$ cat src/rtl/mem_port_arbiter_if.sv
// mem_port_arbiter_if
//   Signal bundle for mem_port_arbiter. It groups the instruction-fetch port, the MEM-stage
//   data port, the pipeline stall request and the single-ported SRAM port.
//
//   Modports:
//     slave  - the arbiter side. It receives requests and sram_rdata, and drives ready/rdata,
//              stall_req and the sram_* control/data.
//     master - the surrounding environment (pipeline plus SRAM), with every direction reversed.
//
//   Parameters: ADDR_W (address width), DATA_W (data width; byte enables are DATA_W/8 wide).
interface mem_port_arbiter_if #(
    parameter int unsigned ADDR_W = 32,
    parameter int unsigned DATA_W = 32
);
    localparam int unsigned BE_W = DATA_W / 8;

    // Instruction fetch port (read-only)
    logic              if_req;
    logic [ADDR_W-1:0] if_addr;
    logic [DATA_W-1:0] if_rdata;
    logic              if_ready;

    // MEM-stage data port
    logic              mem_ce;
    logic              mem_we;
    logic [ADDR_W-1:0] mem_addr;
    logic [BE_W-1:0]   mem_sel;
    logic [DATA_W-1:0] mem_wdata;
    logic [DATA_W-1:0] mem_rdata;
    logic              mem_ready;

    logic              stall_req;

    // SRAM port
    logic              sram_ce;
    logic              sram_we;
    logic [ADDR_W-1:0] sram_addr;
    logic [BE_W-1:0]   sram_be;
    logic [DATA_W-1:0] sram_wdata;
    logic [DATA_W-1:0] sram_rdata;

    modport slave (
        input  if_req, if_addr, mem_ce, mem_we, mem_addr, mem_sel, mem_wdata, sram_rdata,
        output if_rdata, if_ready, mem_rdata, mem_ready, stall_req,
               sram_ce, sram_we, sram_addr, sram_be, sram_wdata
    );

    modport master (
        output if_req, if_addr, mem_ce, mem_we, mem_addr, mem_sel, mem_wdata, sram_rdata,
        input  if_rdata, if_ready, mem_rdata, mem_ready, stall_req,
               sram_ce, sram_we, sram_addr, sram_be, sram_wdata
    );
endinterface

$ cat src/rtl/mem_port_arbiter.sv
// mem_port_arbiter
//   Shares one single-ported synchronous SRAM between instruction fetch (read-only) and the
//   MEM stage (byte-select load/store). Each access runs IDLE -> ACCESS (1 + WAIT_CYCLES
//   cycles) -> DONE. The owner gets a one-cycle ready pulse in DONE. stall_req is raised while
//   any request is pending and its ready has not yet pulsed.
//
//   Ports:
//     clk  - clock, rising edge
//     rst  - synchronous, active-high reset
//     bus  - mem_port_arbiter_if.slave: if_* fetch port, mem_* data port, stall_req, sram_*
//
//   Parameters: ADDR_W, DATA_W, WAIT_CYCLES (0..15 extra SRAM wait states per access).
//
//   Optional feature: define ROUND_ROBIN_EN to alternate grants when both requesters are
//   pending. Without it, MEM has fixed priority over IF.
module mem_port_arbiter #(
    parameter int unsigned ADDR_W      = 32,
    parameter int unsigned DATA_W      = 32,
    parameter int unsigned WAIT_CYCLES = 1
) (
    input  logic              clk,
    input  logic              rst,
    mem_port_arbiter_if.slave bus
);
    localparam int unsigned BE_W      = DATA_W / 8;
    localparam logic [3:0]  WAIT_INIT = 4'(WAIT_CYCLES);

    typedef enum logic [1:0] {StIdle, StAccess, StDone} state_e;

    state_e            state_q, state_d;
    logic              owner_q, owner_d;          // 0 = IF, 1 = MEM
    logic [3:0]        wait_cnt_q, wait_cnt_d;
    logic [ADDR_W-1:0] addr_q, addr_d;
    logic              we_q, we_d;
    logic [BE_W-1:0]   be_q, be_d;
    logic [DATA_W-1:0] wdata_q, wdata_d;
    logic              abort_q, abort_d;          // owner dropped its request during ACCESS
    logic              if_ready_q, if_ready_d;
    logic              mem_ready_q, mem_ready_d;
    logic [DATA_W-1:0] if_rdata_q, if_rdata_d;
    logic [DATA_W-1:0] mem_rdata_q, mem_rdata_d;
    logic              grant_mem;
    logic              req_live;
    logic              access;
`ifdef ROUND_ROBIN_EN
    logic              last_owner_q, last_owner_d;
`endif

    always_comb begin
        state_d     = state_q;
        owner_d     = owner_q;
        wait_cnt_d  = wait_cnt_q;
        addr_d      = addr_q;
        we_d        = we_q;
        be_d        = be_q;
        wdata_d     = wdata_q;
        abort_d     = abort_q;
        if_ready_d  = 1'b0;
        mem_ready_d = 1'b0;
        if_rdata_d  = if_rdata_q;
        mem_rdata_d = mem_rdata_q;
`ifdef ROUND_ROBIN_EN
        last_owner_d = last_owner_q;
        if (bus.mem_ce && bus.if_req) begin
            grant_mem = ~last_owner_q;
        end else begin
            grant_mem = bus.mem_ce;
        end
`else
        grant_mem = bus.mem_ce;
`endif
        req_live = owner_q ? bus.mem_ce : bus.if_req;

        unique case (state_q)
            StIdle: begin
                if (bus.mem_ce || bus.if_req) begin
                    owner_d    = grant_mem;
                    wait_cnt_d = WAIT_INIT;
                    abort_d    = 1'b0;
                    state_d    = StAccess;
`ifdef ROUND_ROBIN_EN
                    last_owner_d = grant_mem;
`endif
                    if (grant_mem) begin
                        addr_d  = bus.mem_addr;
                        we_d    = bus.mem_we;
                        be_d    = bus.mem_sel;
                        wdata_d = bus.mem_wdata;
                    end else begin
                        addr_d  = bus.if_addr;
                        we_d    = 1'b0;
                        be_d    = '1;
                        wdata_d = '0;
                    end
                end
            end
            StAccess: begin
                // A withdrawn request lets the SRAM cycle finish but suppresses ready,
                // even if the requester raises a new request before the access ends.
                if (!req_live) begin
                    abort_d = 1'b1;
                end
                if (wait_cnt_q != 4'd0) begin
                    wait_cnt_d = wait_cnt_q - 4'd1;
                end else begin
                    state_d = StDone;
                    // Ready is registered so it is high exactly during DONE.
                    if (req_live && !abort_q) begin
                        if (owner_q) begin
                            mem_ready_d = 1'b1;
                            mem_rdata_d = bus.sram_rdata;
                        end else begin
                            if_ready_d = 1'b1;
                            if_rdata_d = bus.sram_rdata;
                        end
                    end
                end
            end
            StDone: begin
                state_d = StIdle;
            end
            default: begin
                state_d = StIdle;
            end
        endcase
    end

    always_ff @(posedge clk) begin
        if (rst) begin
            state_q     <= StIdle;
            owner_q     <= 1'b0;
            wait_cnt_q  <= 4'd0;
            addr_q      <= '0;
            we_q        <= 1'b0;
            be_q        <= '0;
            wdata_q     <= '0;
            abort_q     <= 1'b0;
            if_ready_q  <= 1'b0;
            mem_ready_q <= 1'b0;
            if_rdata_q  <= '0;
            mem_rdata_q <= '0;
`ifdef ROUND_ROBIN_EN
            last_owner_q <= 1'b0;
`endif
        end else begin
            state_q     <= state_d;
            owner_q     <= owner_d;
            wait_cnt_q  <= wait_cnt_d;
            addr_q      <= addr_d;
            we_q        <= we_d;
            be_q        <= be_d;
            wdata_q     <= wdata_d;
            abort_q     <= abort_d;
            if_ready_q  <= if_ready_d;
            mem_ready_q <= mem_ready_d;
            if_rdata_q  <= if_rdata_d;
            mem_rdata_q <= mem_rdata_d;
`ifdef ROUND_ROBIN_EN
            last_owner_q <= last_owner_d;
`endif
        end
    end

    // SRAM controls come from the latched request and are zero outside ACCESS.
    assign access         = (state_q == StAccess);
    assign bus.sram_ce    = access;
    assign bus.sram_we    = access & we_q;
    assign bus.sram_addr  = access ? addr_q : '0;
    assign bus.sram_be    = access ? be_q : '0;
    assign bus.sram_wdata = access ? wdata_q : '0;

    assign bus.if_ready   = if_ready_q;
    assign bus.mem_ready  = mem_ready_q;
    assign bus.if_rdata   = if_rdata_q;
    assign bus.mem_rdata  = mem_rdata_q;

    assign bus.stall_req  = (bus.mem_ce | bus.if_req) & ~(mem_ready_q | if_ready_q);
endmodule

$ cat src/flat_wrapper.sv
// flat-port wrapper written by rule: the top's interface ports become plain ports
module mem_port_arbiter_flat 
#(
    parameter int unsigned ADDR_W      = 32,
    parameter int unsigned DATA_W      = 32,
    parameter int unsigned WAIT_CYCLES = 1
)
  (clk, rst, bus_if_req, bus_if_addr, bus_mem_ce, bus_mem_we, bus_mem_addr, bus_mem_sel, bus_mem_wdata, bus_sram_rdata, bus_if_rdata, bus_if_ready, bus_mem_rdata, bus_mem_ready, bus_stall_req, bus_sram_ce, bus_sram_we, bus_sram_addr, bus_sram_be, bus_sram_wdata);
  mem_port_arbiter_if #(.ADDR_W(ADDR_W), .DATA_W(DATA_W)) bus_i ();
  input  logic clk;
  input  logic rst;
  input wire logic [$bits(bus_i.if_req)-1:0] bus_if_req;
  input wire logic [$bits(bus_i.if_addr)-1:0] bus_if_addr;
  input wire logic [$bits(bus_i.mem_ce)-1:0] bus_mem_ce;
  input wire logic [$bits(bus_i.mem_we)-1:0] bus_mem_we;
  input wire logic [$bits(bus_i.mem_addr)-1:0] bus_mem_addr;
  input wire logic [$bits(bus_i.mem_sel)-1:0] bus_mem_sel;
  input wire logic [$bits(bus_i.mem_wdata)-1:0] bus_mem_wdata;
  input wire logic [$bits(bus_i.sram_rdata)-1:0] bus_sram_rdata;
  output wire logic [$bits(bus_i.if_rdata)-1:0] bus_if_rdata;
  output wire logic [$bits(bus_i.if_ready)-1:0] bus_if_ready;
  output wire logic [$bits(bus_i.mem_rdata)-1:0] bus_mem_rdata;
  output wire logic [$bits(bus_i.mem_ready)-1:0] bus_mem_ready;
  output wire logic [$bits(bus_i.stall_req)-1:0] bus_stall_req;
  output wire logic [$bits(bus_i.sram_ce)-1:0] bus_sram_ce;
  output wire logic [$bits(bus_i.sram_we)-1:0] bus_sram_we;
  output wire logic [$bits(bus_i.sram_addr)-1:0] bus_sram_addr;
  output wire logic [$bits(bus_i.sram_be)-1:0] bus_sram_be;
  output wire logic [$bits(bus_i.sram_wdata)-1:0] bus_sram_wdata;
  assign bus_i.if_req = bus_if_req;
  assign bus_i.if_addr = bus_if_addr;
  assign bus_i.mem_ce = bus_mem_ce;
  assign bus_i.mem_we = bus_mem_we;
  assign bus_i.mem_addr = bus_mem_addr;
  assign bus_i.mem_sel = bus_mem_sel;
  assign bus_i.mem_wdata = bus_mem_wdata;
  assign bus_i.sram_rdata = bus_sram_rdata;
  assign bus_if_rdata = bus_i.if_rdata;
  assign bus_if_ready = bus_i.if_ready;
  assign bus_mem_rdata = bus_i.mem_rdata;
  assign bus_mem_ready = bus_i.mem_ready;
  assign bus_stall_req = bus_i.stall_req;
  assign bus_sram_ce = bus_i.sram_ce;
  assign bus_sram_we = bus_i.sram_we;
  assign bus_sram_addr = bus_i.sram_addr;
  assign bus_sram_be = bus_i.sram_be;
  assign bus_sram_wdata = bus_i.sram_wdata;
  mem_port_arbiter #(.ADDR_W(ADDR_W), .DATA_W(DATA_W), .WAIT_CYCLES(WAIT_CYCLES)) u_core (.clk(clk), .rst(rst), .bus(bus_i));
endmodule
$ cat config.mk
export PLATFORM = ihp-sg13g2
export DESIGN_NAME = mem_port_arbiter_flat
export DESIGN_NICKNAME = d
export VERILOG_FILES = /design/src/rtl/mem_port_arbiter_if.sv /design/src/rtl/mem_port_arbiter.sv /design/src/flat_wrapper.sv
export SDC_FILE = /design/constraint.sdc
export NUM_CORES = 1
export LEC_CHECK = 0
export BUFFER_PORTS_ARGS = -buffer_cell sg13g2_buf_2
export CAP_MARGIN = 30
export CELL_PAD_IN_SITES_DETAIL_PLACEMENT = 2
export CELL_PAD_IN_SITES_GLOBAL_PLACEMENT = 2
export CORE_MARGIN = 25
export CORE_UTILIZATION = 30
export DETAILED_ROUTE_END_ITERATION = 7
export GPL_ROUTABILITY_DRIVEN = 0
export PLACE_DENSITY_LB_ADDON = 0.1
export SETUP_SLACK_MARGIN = 0.3
export SYNTH_ARGS = -nofsm -noshare
export SYNTH_HDL_FRONTEND = slang
export SYNTH_SLANG_ARGS = --single-unit
$ cat constraint.sdc
create_clock -name clk -period 2.1 [get_ports clk]
set_input_delay 0.315 -clock clk [delete_from_list [all_inputs] [get_ports clk]]
set_output_delay 0.315 -clock clk [all_outputs]
set_load 0.02 [all_outputs]
==> impl_metrics.csv, run 1 <==
group,metric,value,unit
run_status,status,"finished, violations left",
run_status,failed_checks,"fanout limit",
sta,setup_viol,0,
cts,clk_latency,0.37,ns
route,drcViolationCount,0,
floorplan,pin_count,274,
floorplan,die_w,257,um
finish,layout-drive-gt1-share,37.6,%
finish,syn_to_final_growth,40.2,%
synthesis,synthXorXnorAreaFrac,0,%
synthesis,syn_area_per_cell,17.8,um^2
finish,layout_commonest_cell,"buf_2",
worst_setup_path,arrival,1.35,ns
floorplan,core_area,42000,um^2
power,p_sw,1.51,mW
cts,root_buffer,"buf_8",
synthesis,synth_comb_area_leader,"simple AND/OR/NAND/NOR gates",
cts,cts_hold_buf,0,
sta,finalCriticalPeriod,1.66,ns
job,drv_cap,0,
power,swShare,19.0,%
sta,hold_viol_final,0,
global_routing,antenna_found_initial,0,
floorplan,die_area,65900,um^2
global_routing,first_global_vias,7041,
sta,drv_fanout,1,
power,clkPwrFrac,41.3,%
worst_setup_path,start_kind,"register",
route,drt_iter0_markers,210,
global_routing,track_usage,7.34,%
synthesis,synth_ff_type,"dfrbpq_1",
synthesis,yosys_register_bits,143,
synthesis,yosysWarnings,1,
floorplan,well_tap_count,0,
floorplan,start_util,30.5,%
sta,finalCritPeriodShare,79.2,%
worst_setup_path,cp-end-kind,"output pin",
route,num_vias,6072,
route,drt_wl_total,36900,um
synthesis,synth-simple-area-share,24.1,%
route,viasPerCell,4.95,
power,power.density,444,nW/um^2
route,wl_per_cell,30.1,um
global_routing,grt-ovfl-total,0,
worst_hold_path,hp-class,"input pin to register",
sta,skew,0.00503,ns
synthesis,synth_cell_types,30,
sta,slew_headroom,81.7,%
synthesis,synth_area,12800,um^2
power,combPwrFrac,9.2,%
worst_setup_path,worst-setup-path-type,"register to output pin",
route,dr.pass1.iters,4,
finish,layout_common_cells,"buf_2 (281), dfrbpq_1 (143), tiehi (143)",
sta,grt_setup_unrepaired,"false",
worst_setup_path,path_max_fanout,8,
sta,drv_slew,0,
place,hpwl,30200,um
synthesis,yosysSeqAreaShare,54.6,%
cts,cts_sinks,143,
cts,clock_path_buffers,3,
floorplan,die_h,257,um
power,ir_drop,10300,uV
cts,htree_levels,5,
worst_setup_path,r2r_slack,0.47,ns
global_routing,grt_pass1_wl,54100,um
power,pwr-share-seq,49.5,%
route,antenna_left,0,
worst_setup_path,r2r_start,"u_core.state_q[1]$_SDFFE_PP0P_",
finish,final_nets,1351,
sta,tightest_slew,0.458,ns
sta,hold-worst-slack,0.124,ns
floorplan,rows,54,
synthesis,synth_compound_area_share,11.2,%
cts,path_clk_slew,0.03,ns
global_routing,grt_max_degree,17,
sta,max_freq,602,MHz
place,io_buffers,273,
power,p_int,6.47,mW
synthesis,syn_inst,719,
worst_setup_path,worstPathRequired,1.78,ns
cts,numCtsBuffers,49,
cts,cts_tree,"built",
worst_setup_path,critPathLaunch,"u_core.state_q[1]$_SDFFE_PP0P_",
sta,setup_tns,0,ns
finish,n_antenna_cell,0,
worst_hold_path,holdCritStartpoint,"bus_sram_rdata[27]",
power,leakage,1580,nW
synthesis,synth.mux.area_fraction,4.67,%
## critical path, stage by stage (launching register included)
cell      delay [ns]
dfrbpq_1        0.19
nand2b_2        0.18
inv_4           0.10
buf_2           0.15
buf_4           0.15
and2_1          0.10
buf_2           0.11
## per-stage QoR
step	total power [mW]	worst slack (ns)	cells	util, %	cell area (um^2)
after floorplan	4.41	0.981	861	-	13900
after global placement	4.71	0.485	1158	38.9	16300
after detailed placement	4.72	0.478	1158	38.9	16300
after CTS	8.06	0.322	1222	42.7	17900
after global routing	8.30	0.294	1227	42.8	18000
final	7.98	0.438	1227	42.8	18000
## metal layers
layer	share of wire [%]	vias up	global-route usage [%]	wire, um
Metal2	53	2700	17.4	19400
Metal3	47	9	12.5	17400
Metal4	0.15	4	0	57
Metal5	0.13	-	0	49
Metal1	-	3359	-	-
## cells by family after synthesis
logic type,Yosys count
muxes,33
other,1
and+or+nand+nor,358
AOI/OAI and AO/OA,112
buffers and inverters,72
DFF,143
## timing repair
action / CTS / global route
setup buffers: 0 / 5
setup endpoints to repair: 24 / 25
gates cloned: 0 / 0
gates resized for setup: 2 / 3
## synthesized netlist by cell type, drive strengths merged, types with 2 or more instances
cell | instances | share of area, %
dfrbpq | 143 | 55
nand2 | 131 | 9.1
nor2 | 108 | 6.1
a21oi | 68 | 7.4
and2 | 66 | 4.7
buf | 61 | 4.9
nor3 | 37 | 2.6
a22oi | 35 | 3.0
mux2 | 33 | 4.7
inv | 11 | 0.48
a221oi | 5 | 0.57
o21ai | 4 | 0.28
or2 | 4 | 0.31
nand2b | 3 | 0.30
nor4 | 3 | 0.42
nand3 | 2 | 0.14
or4 | 2 | 0.23
## power groups by stage
stage          clock network, mW  logic [mW]  registers (mW)
2_1_floorplan                  0       0.428            3.98
3_3_place_gp                   0       0.728            3.98
3_5_place_dp                   0       0.738            3.98
4_1_cts                     3.37       0.744            3.95
5_1_grt                     3.51       0.827            3.96
6_report                    3.30       0.736            3.95
## sequential cells by signal, summed over array words and instances, names as in the netlist
register              cells
u_core.abort_q            1
u_core.addr_q            32
u_core.be_q               4
u_core.bus.if_rdata      32
u_core.bus.if_ready       1
u_core.bus.mem_rdata     32
u_core.bus.mem_ready      1
u_core.owner_q            1
u_core.state_q            2
u_core.wait_cnt_q         4
u_core.wdata_q           32
u_core.we_q               1
## cell type report
type	instances	area, um^2
Timing Repair Buffer	363	3170
Clock inverter	15	81.6
Inverter	11	65.3
Fill cell	2816	24000
Tie cell	143	1040
Sequential cell	143	7010
Multi-Input combinational cell	503	5120
Clock buffer	49	1500
## path summary, 6_finish.rpt
check | cells after the start | to
worst max-delay path | 6 | bus_sram_addr[16]
worst min-delay path | 3 | u_core.bus.if_rdata[27]$_SDFFE_PP0P_
worst max register to register | 7 | u_core.bus.if_rdata[20]$_SDFFE_PP0P_
worst min register to register | 2 | u_core.bus.mem_rdata[10]$_SDFFE_PP0P_
Power figures use the tool's default switching activity.
==> inputs of run 2 (changes only) <==
ABC_AREA = 1   (was default)
CORE_UTILIZATION = 29   (was 30)
clock period = 1.45 ns   (was 2.1 ns; I/O delays follow)
==> run 2 against run 1 <==
Net effect: the flow still finishes with violations (fanout limit); cell area increased by 12%; register-to-register slack got worse by 0.32 ns; worst setup slack got worse by 0.31 ns; critical path depth increased by 1; combinational power increased to 2.6 times the previous value; core utilization increased by 3.4 points; synthesized cell count increased by 15%; die area increased by 3.2%; sequential share of layout area decreased by 4.3 points.
==> impl_metrics.csv, run 2 <==
group,metric,value,unit
run_status,status,"finished, violations left",
run_status,failed_checks,"fanout limit",
synthesis,yosysMostFrequentCell,"nor2b_1",
finish,final_nets,1502,
route,antenna_left,0,
cts,root_buffer,"buf_8",
worst_setup_path,max_stage_delay,0.18,ns
synthesis,syn_area_per_cell,15.5,um^2
synthesis,yosysWarnings,1,
cts,clk_latency,0.37,ns
route,drt_iter0_markers,194,
worst_hold_path,hp-class,"input pin to register",
floorplan,pin_count,274,
finish,layout_commonest_cell,"buf_2",
sta,setup_viol,0,
worst_setup_path,worstPathRequired,1.23,ns
finish,syn_to_final_growth,56.7,%
power,ir_drop,9450,uV
floorplan,rows,55,
global_routing,antenna_found_initial,0,
finish,n_antenna_cell,0,
job,drv_cap,0,
sta,max_freq,756,MHz
cts,numCtsBuffers,49,
synthesis,yosysSeqAreaShare,54.4,%
global_routing,grt-ovfl-total,0,
sta,drv_slew,0,
cts,cts_sinks,143,
cts,cts_tree,"built",
finish,multi_input_area,5290,um^2
sta,hold_viol_final,0,
floorplan,start_util,29.5,%
worst_setup_path,path_max_fanout,8,
sta,tightest_slew,0.275,ns
route,viasPerCell,4.88,
cts,clock_path_buffers,3,
sta,slew_headroom,89.0,%
synthesis,synth_area,12900,um^2
synthesis,syn_inst,829,
place,io_buffers,273,
floorplan,die_w,261,um
global_routing,grt_max_degree,17,
sta,finalCritPeriodShare,91.3,%
power,power.density,624,nW/um^2
cts,path_clk_slew,0.03,ns
finish,final-seq-area,7010,um^2
synthesis,synth_top_area_share,54.4,%
cts,cts_hold_buf,0,
finish,layout_common_cells,"buf_2 (259), tiehi (143), dfrbpq_1 (142)",
sta,drv_fanout,1,
synthesis,yosys_register_bits,143,
sta,skew,0.00637,ns
synthesis,ys_top_cells_by_area,"dfrbpq_1 (54%), nor2b_1 (11%), a21oi_1 (5.4%)",
worst_setup_path,crit_chain,"inv_2, nor2_2, inv_4, buf_4, buf_8, nor2b_1, buf_2",
power,leakage,1590,nW
worst_setup_path,worst-setup-path-type,"register to output pin",
power,power,12.6,mW
finish,fillCellCount,2894,
floorplan,well_tap_count,0,
route,wl_per_cell,29.0,um
worst_setup_path,arrival,1.11,ns
synthesis,synth_common_cells,"nor2b_1 (162), dfrbpq_1 (143), nand2_1 (79), a21oi_1 (76), nand3_1 (66)",
floorplan,die_area,68000,um^2
worst_setup_path,slowest_stage,"dfrbpq_1",
cts,htree_levels,5,
sta,setup_tns,0,ns
place,hpwl,31800,um
route,num_vias,6730,
finish,design_area,20200,um^2
sta,grt_setup_unrepaired,"true",
route,dr.pass1.iters,6,
synthesis,synth_ff_type,"dfrbpq_1",
floorplan,die_h,261,um
synthesis,yosysTopAreaCell,"dfrbpq_1",
worst_setup_path,start_kind,"register",
floorplan,core_area,43700,um^2
worst_setup_path,cp-end-kind,"output pin",
sta,hold-worst-slack,0.0364,ns
synthesis,synth_cell_types,21,
route,drt_wl_total,40000,um
global_routing,first_global_vias,7703,
place,placed_cell_area,16700,um^2
global_routing,track_usage,7.57,%
sta,finalCriticalPeriod,1.32,ns
route,drcViolationCount,0,
finish,layout-drive-gt1-share,34.5,%
global_routing,grt_pass1_wl,57900,um
run 2: cell types whose count changed in the layout (fill, tap and decap cells not counted), moves of 60 or more:
cell / previous run / this run
a21oi_1: 8 / 76
a21oi_2: 60 / 0
and2_1: 66 / 0
buf_8: 33 / 95
nand2b_1: 1 / 64
nand3_1: 2 / 66
nor2_1: 108 / 38
nor2b_1: 1 / 93
nor2b_2: 0 / 70
run 2: final cells by class:
cell class,count,share of cell area (%)
inverters,49,1.42
flip-flops and latches,143,34.7
clock buffers,49,7.45
multi-input cells,570,26.2
tie cells,143,5.14
repair buffers,409,24.7
clock inverters,15,0.404
run 2: report_power, final:
group          internal [mW]  switching [mW]
Clock                   3.30            1.51
Sequential              5.75           0.103
Combinational           1.02           0.915
run 2: cell families after synthesis:
family / after synthesis / synth area share [%]
AO/OA/AOI/OAI: 147 / 10.8
buffers and inverters: 115 / 6.62
flip-flops: 143 / 54.4
other: 1 / 0.0563
AND/OR/NAND/NOR: 423 / 28.2
run 2: worst paths after layout:
kind | startpoint | endpoint | slack [ns] | depth (start not counted)
max | u_core.state_q[0]$_SDFFE_PP0P_ | bus_sram_wdata[0] | 0.13 | 7
min | bus_mem_wdata[13] | u_core.wdata_q[13]$_SDFFE_PP0P_ | 0.04 | 3
max reg2reg | u_core.state_q[0]$_SDFFE_PP0P_ | u_core.bus.if_rdata[8]$_SDFFE_PP0P_ | 0.15 | 11
min reg2reg | u_core.wait_cnt_q[3]$_SDFFE_PP0P_ | u_core.wait_cnt_q[3]$_SDFFE_PP0P_ | 0.29 | 2
run 2: worst max-delay path, delay by kind of cell, from the launching register on:
| kind | cells | cell delay (ns) |
|---|---|---|
| simple gates | 2 | 0.15 |
| flops | 1 | 0.18 |
| buf+inv | 5 | 0.40 |
run 2: routing by layer:
layer | share of wire, % | global-route usage, % | wire length, um
Metal2 | 56 | 18.6 | 22400
Metal3 | 44 | 12.3 | 17500
Metal4 | 0.27 | 0 | 110
Metal5 | 0 | 0 | 0
run 2: metrics by stage:
step	instances	utilization, %	worst slack [ns]
floorplan	971	-	0.393
global placement	1287	38.3	0.0820
detailed placement	1287	38.3	0.0338
CTS	1368	43.8	0.0959
global route	1378	46.2	0.0202
finish	1378	46.2	0.127
run 2: repair_timing:
action,4_1_cts,5_1_grt
setup endpoints to repair,162,181
hold endpoints to repair,0,0
setup buffers,17,10
gates resized for setup,82,143
pin swaps,3,5
==> inputs of run 3 (changes only) <==
HOLD_SLACK_MARGIN = 0.12   (was default)
==> run 3 against run 2 <==
Net effect: the run still ends with fanout limit unresolved; sequential power barely moved; worst hold slack improved by 0.11 ns; flip-flop and latch count did not move; via count is 8.3% higher; clock power about the same; sequential share of layout area is 2.9 points lower; cell area rose by 9.0%; count of clock-buffer cells in the layout did not move; core utilization grew 4.2 points; power up 2.0%; wire length increased by 10%; critical endpoint is now bus_sram_wdata[21].
==> impl_metrics.csv, run 3 (synthesis results as in run 2) <==
group,metric,value,unit
worst_setup_path,arrival,1.12,ns
global_routing,grt_pass1_wl,63500,um
run_status,failed_checks,"fanout limit",
worst_setup_path,start_kind,"register",
sta,drv_slew,0,
route,drcViolationCount,0,
sta,setup_tns,0,ns
power,combPwrFrac,16.9,%
floorplan,rows,55,
sta,setup_viol,0,
global_routing,track_usage,8.24,%
floorplan,start_util,29.5,%
finish,layout-drive-gt1-share,32.7,%
power,swShare,20.2,%
worst_setup_path,cp-end-kind,"output pin",
route,viasPerCell,4.92,
route,drt_wl_total,44000,um
cts,htree_levels,5,
cts,cts_tree,"built",
power,power.density,583,nW/um^2
floorplan,pin_count,274,
floorplan,core_area,43700,um^2
place,hpwl,31800,um
sta,finalCritPeriodShare,92.0,%
cts,root_buffer,"buf_8",
power,ir_drop,15300,uV
cts,clk_latency,0.37,ns
finish,n_antenna_cell,0,
floorplan,die_h,261,um
finish,layout_common_cells,"buf_2 (250), tiehi (143), dfrbpq_1 (142)",
route,wl_metal4,240,um
power,power,12.8,mW
global_routing,grt_max_degree,17,
finish,layout_commonest_cell,"buf_2",
power,clkPwrFrac,37.5,%
cts,cts_sinks,143,
sta,grt_setup_unrepaired,"true",
global_routing,antenna_found_initial,0,
cts,path_clk_slew,0.03,ns
power,leakage,1530,nW
job,drv_cap,0,
route,dr.pass1.iters,4,
place,io_buffers,273,
cts,numCtsBuffers,49,
floorplan,die_w,261,um
route,drt_iter0_markers,282,
finish,fillCellCount,2771,
worst_hold_path,hp-class,"input pin to register",
power,pwr-share-seq,45.6,%
route,top_layer,"Metal4",
worst_setup_path,worstPathRequired,1.23,ns
finish,final_nets,1604,
sta,drv_fanout,1,
power,p_int,10.2,mW
sta,skew,0.00543,ns
worst_setup_path,worst-setup-path-type,"register to output pin",
route,routed-wl-metal3,18400,um
route,antenna_left,0,
worst_setup_path,path_max_fanout,8,
run_status,status,"finished, violations left",
route,wl_per_cell,29.7,um
route,num_vias,7286,
sta,hold_viol_final,0,
route,wl_metal2,25300,um
power,p_sw,2.60,mW
floorplan,die_area,68000,um^2
finish,final-seq-area,7010,um^2
global_routing,grt-ovfl-total,0,
sta,slew_headroom,92.6,%
finish,multi_input_area,5320,um^2
global_routing,first_global_vias,8290,
sta,finalCriticalPeriod,1.33,ns
floorplan,well_tap_count,0,
sta,max_freq,749,MHz
sta,tightest_slew,0.187,ns
finish,syn_to_final_growth,70.9,%
cts,clock_path_buffers,3,
==> run 3: power groups by stage <==
| stage | Combinational (mW) | Clock, mW | Sequential [mW] |
|---|---|---|---|
| after floorplan | 0.825 | 0 | 5.91 |
| after detailed placement | 1.45 | 0 | 5.89 |
| after global routing | 2.36 | 5.11 | 5.88 |
| after global placement | 1.42 | 0 | 5.89 |
| final | 2.18 | 4.82 | 5.85 |
| after CTS | 1.89 | 4.91 | 5.85 |
==> run 3: area by class of cell <==
type                    count  share of cell area (%)
flip-flops and latches    143                    31.8
repair buffers            511                    30.8
multi-input cells         570                    24.2
clock buffers              49                    6.83
tie cells                 143                    4.71
inverters                  49                    1.30
clock inverters            15                   0.371
==> run 3: through the flow <==
| stage | std cells | setup WS (ns) | hold slack [ns] | area, um^2 | utilization [%] |
|---|---|---|---|---|---|
| 2_1_floorplan | 971 | 0.393 | 0.258 | 13900 | - |
| 3_3_place_gp | 1287 | 0.0820 | 0.282 | 16700 | 38.3 |
| 3_5_place_dp | 1287 | 0.0338 | 0.281 | 16700 | 38.3 |
| 4_1_cts | 1469 | 0.0959 | 0.122 | 20800 | 47.6 |
| 5_1_grt | 1480 | 0.0139 | 0.136 | 22000 | 50.4 |
| 6_report | 1480 | 0.115 | 0.144 | 22000 | 50.4 |
==> run 3: worst paths after layout <==
| path | startpoint | endpoint | slack, ns | cells past startpoint |
|---|---|---|---|---|
| setup reg to reg | u_core.state_q[0]$_SDFFE_PP0P_ | u_core.bus.if_rdata[8]$_SDFFE_PP0P_ | 0.15 | 11 |
| hold / removal | bus_mem_addr[20] | u_core.addr_q[20]$_SDFFE_PP0P_ | 0.14 | 3 |
| hold reg to reg | u_core.wait_cnt_q[3]$_SDFFE_PP0P_ | u_core.wait_cnt_q[3]$_SDFFE_PP0P_ | 0.29 | 2 |
| setup / recovery | u_core.state_q[0]$_SDFFE_PP0P_ | bus_sram_wdata[21] | 0.12 | 7 |
==> run 3: critical path, stage by stage, from the launching register on <==
cell      delay [ns]
dfrbpq_1        0.18
inv_2           0.04
nor2_2          0.09
inv_4           0.08
buf_16          0.10
buf_16          0.08
nor2b_2         0.08
buf_8           0.10
==> run 3: layer usage <==
metal   global-route usage [%]  up-vias
Metal1                       -     3947
Metal2                    21.1     3299
Metal3                    12.7       40
Metal4                       0        0
Metal5                       0        -
==> run 3: repair_timing <==
item                                   in CTS  in global routing
endpoints found under the hold margin      80                  1
gates cloned                                0                  0
gates resized for setup                    82                162
pin swaps                                   3                  6
setup buffers                              17                 10
hold buffers                              101                  1
setup endpoints to repair                 162                186
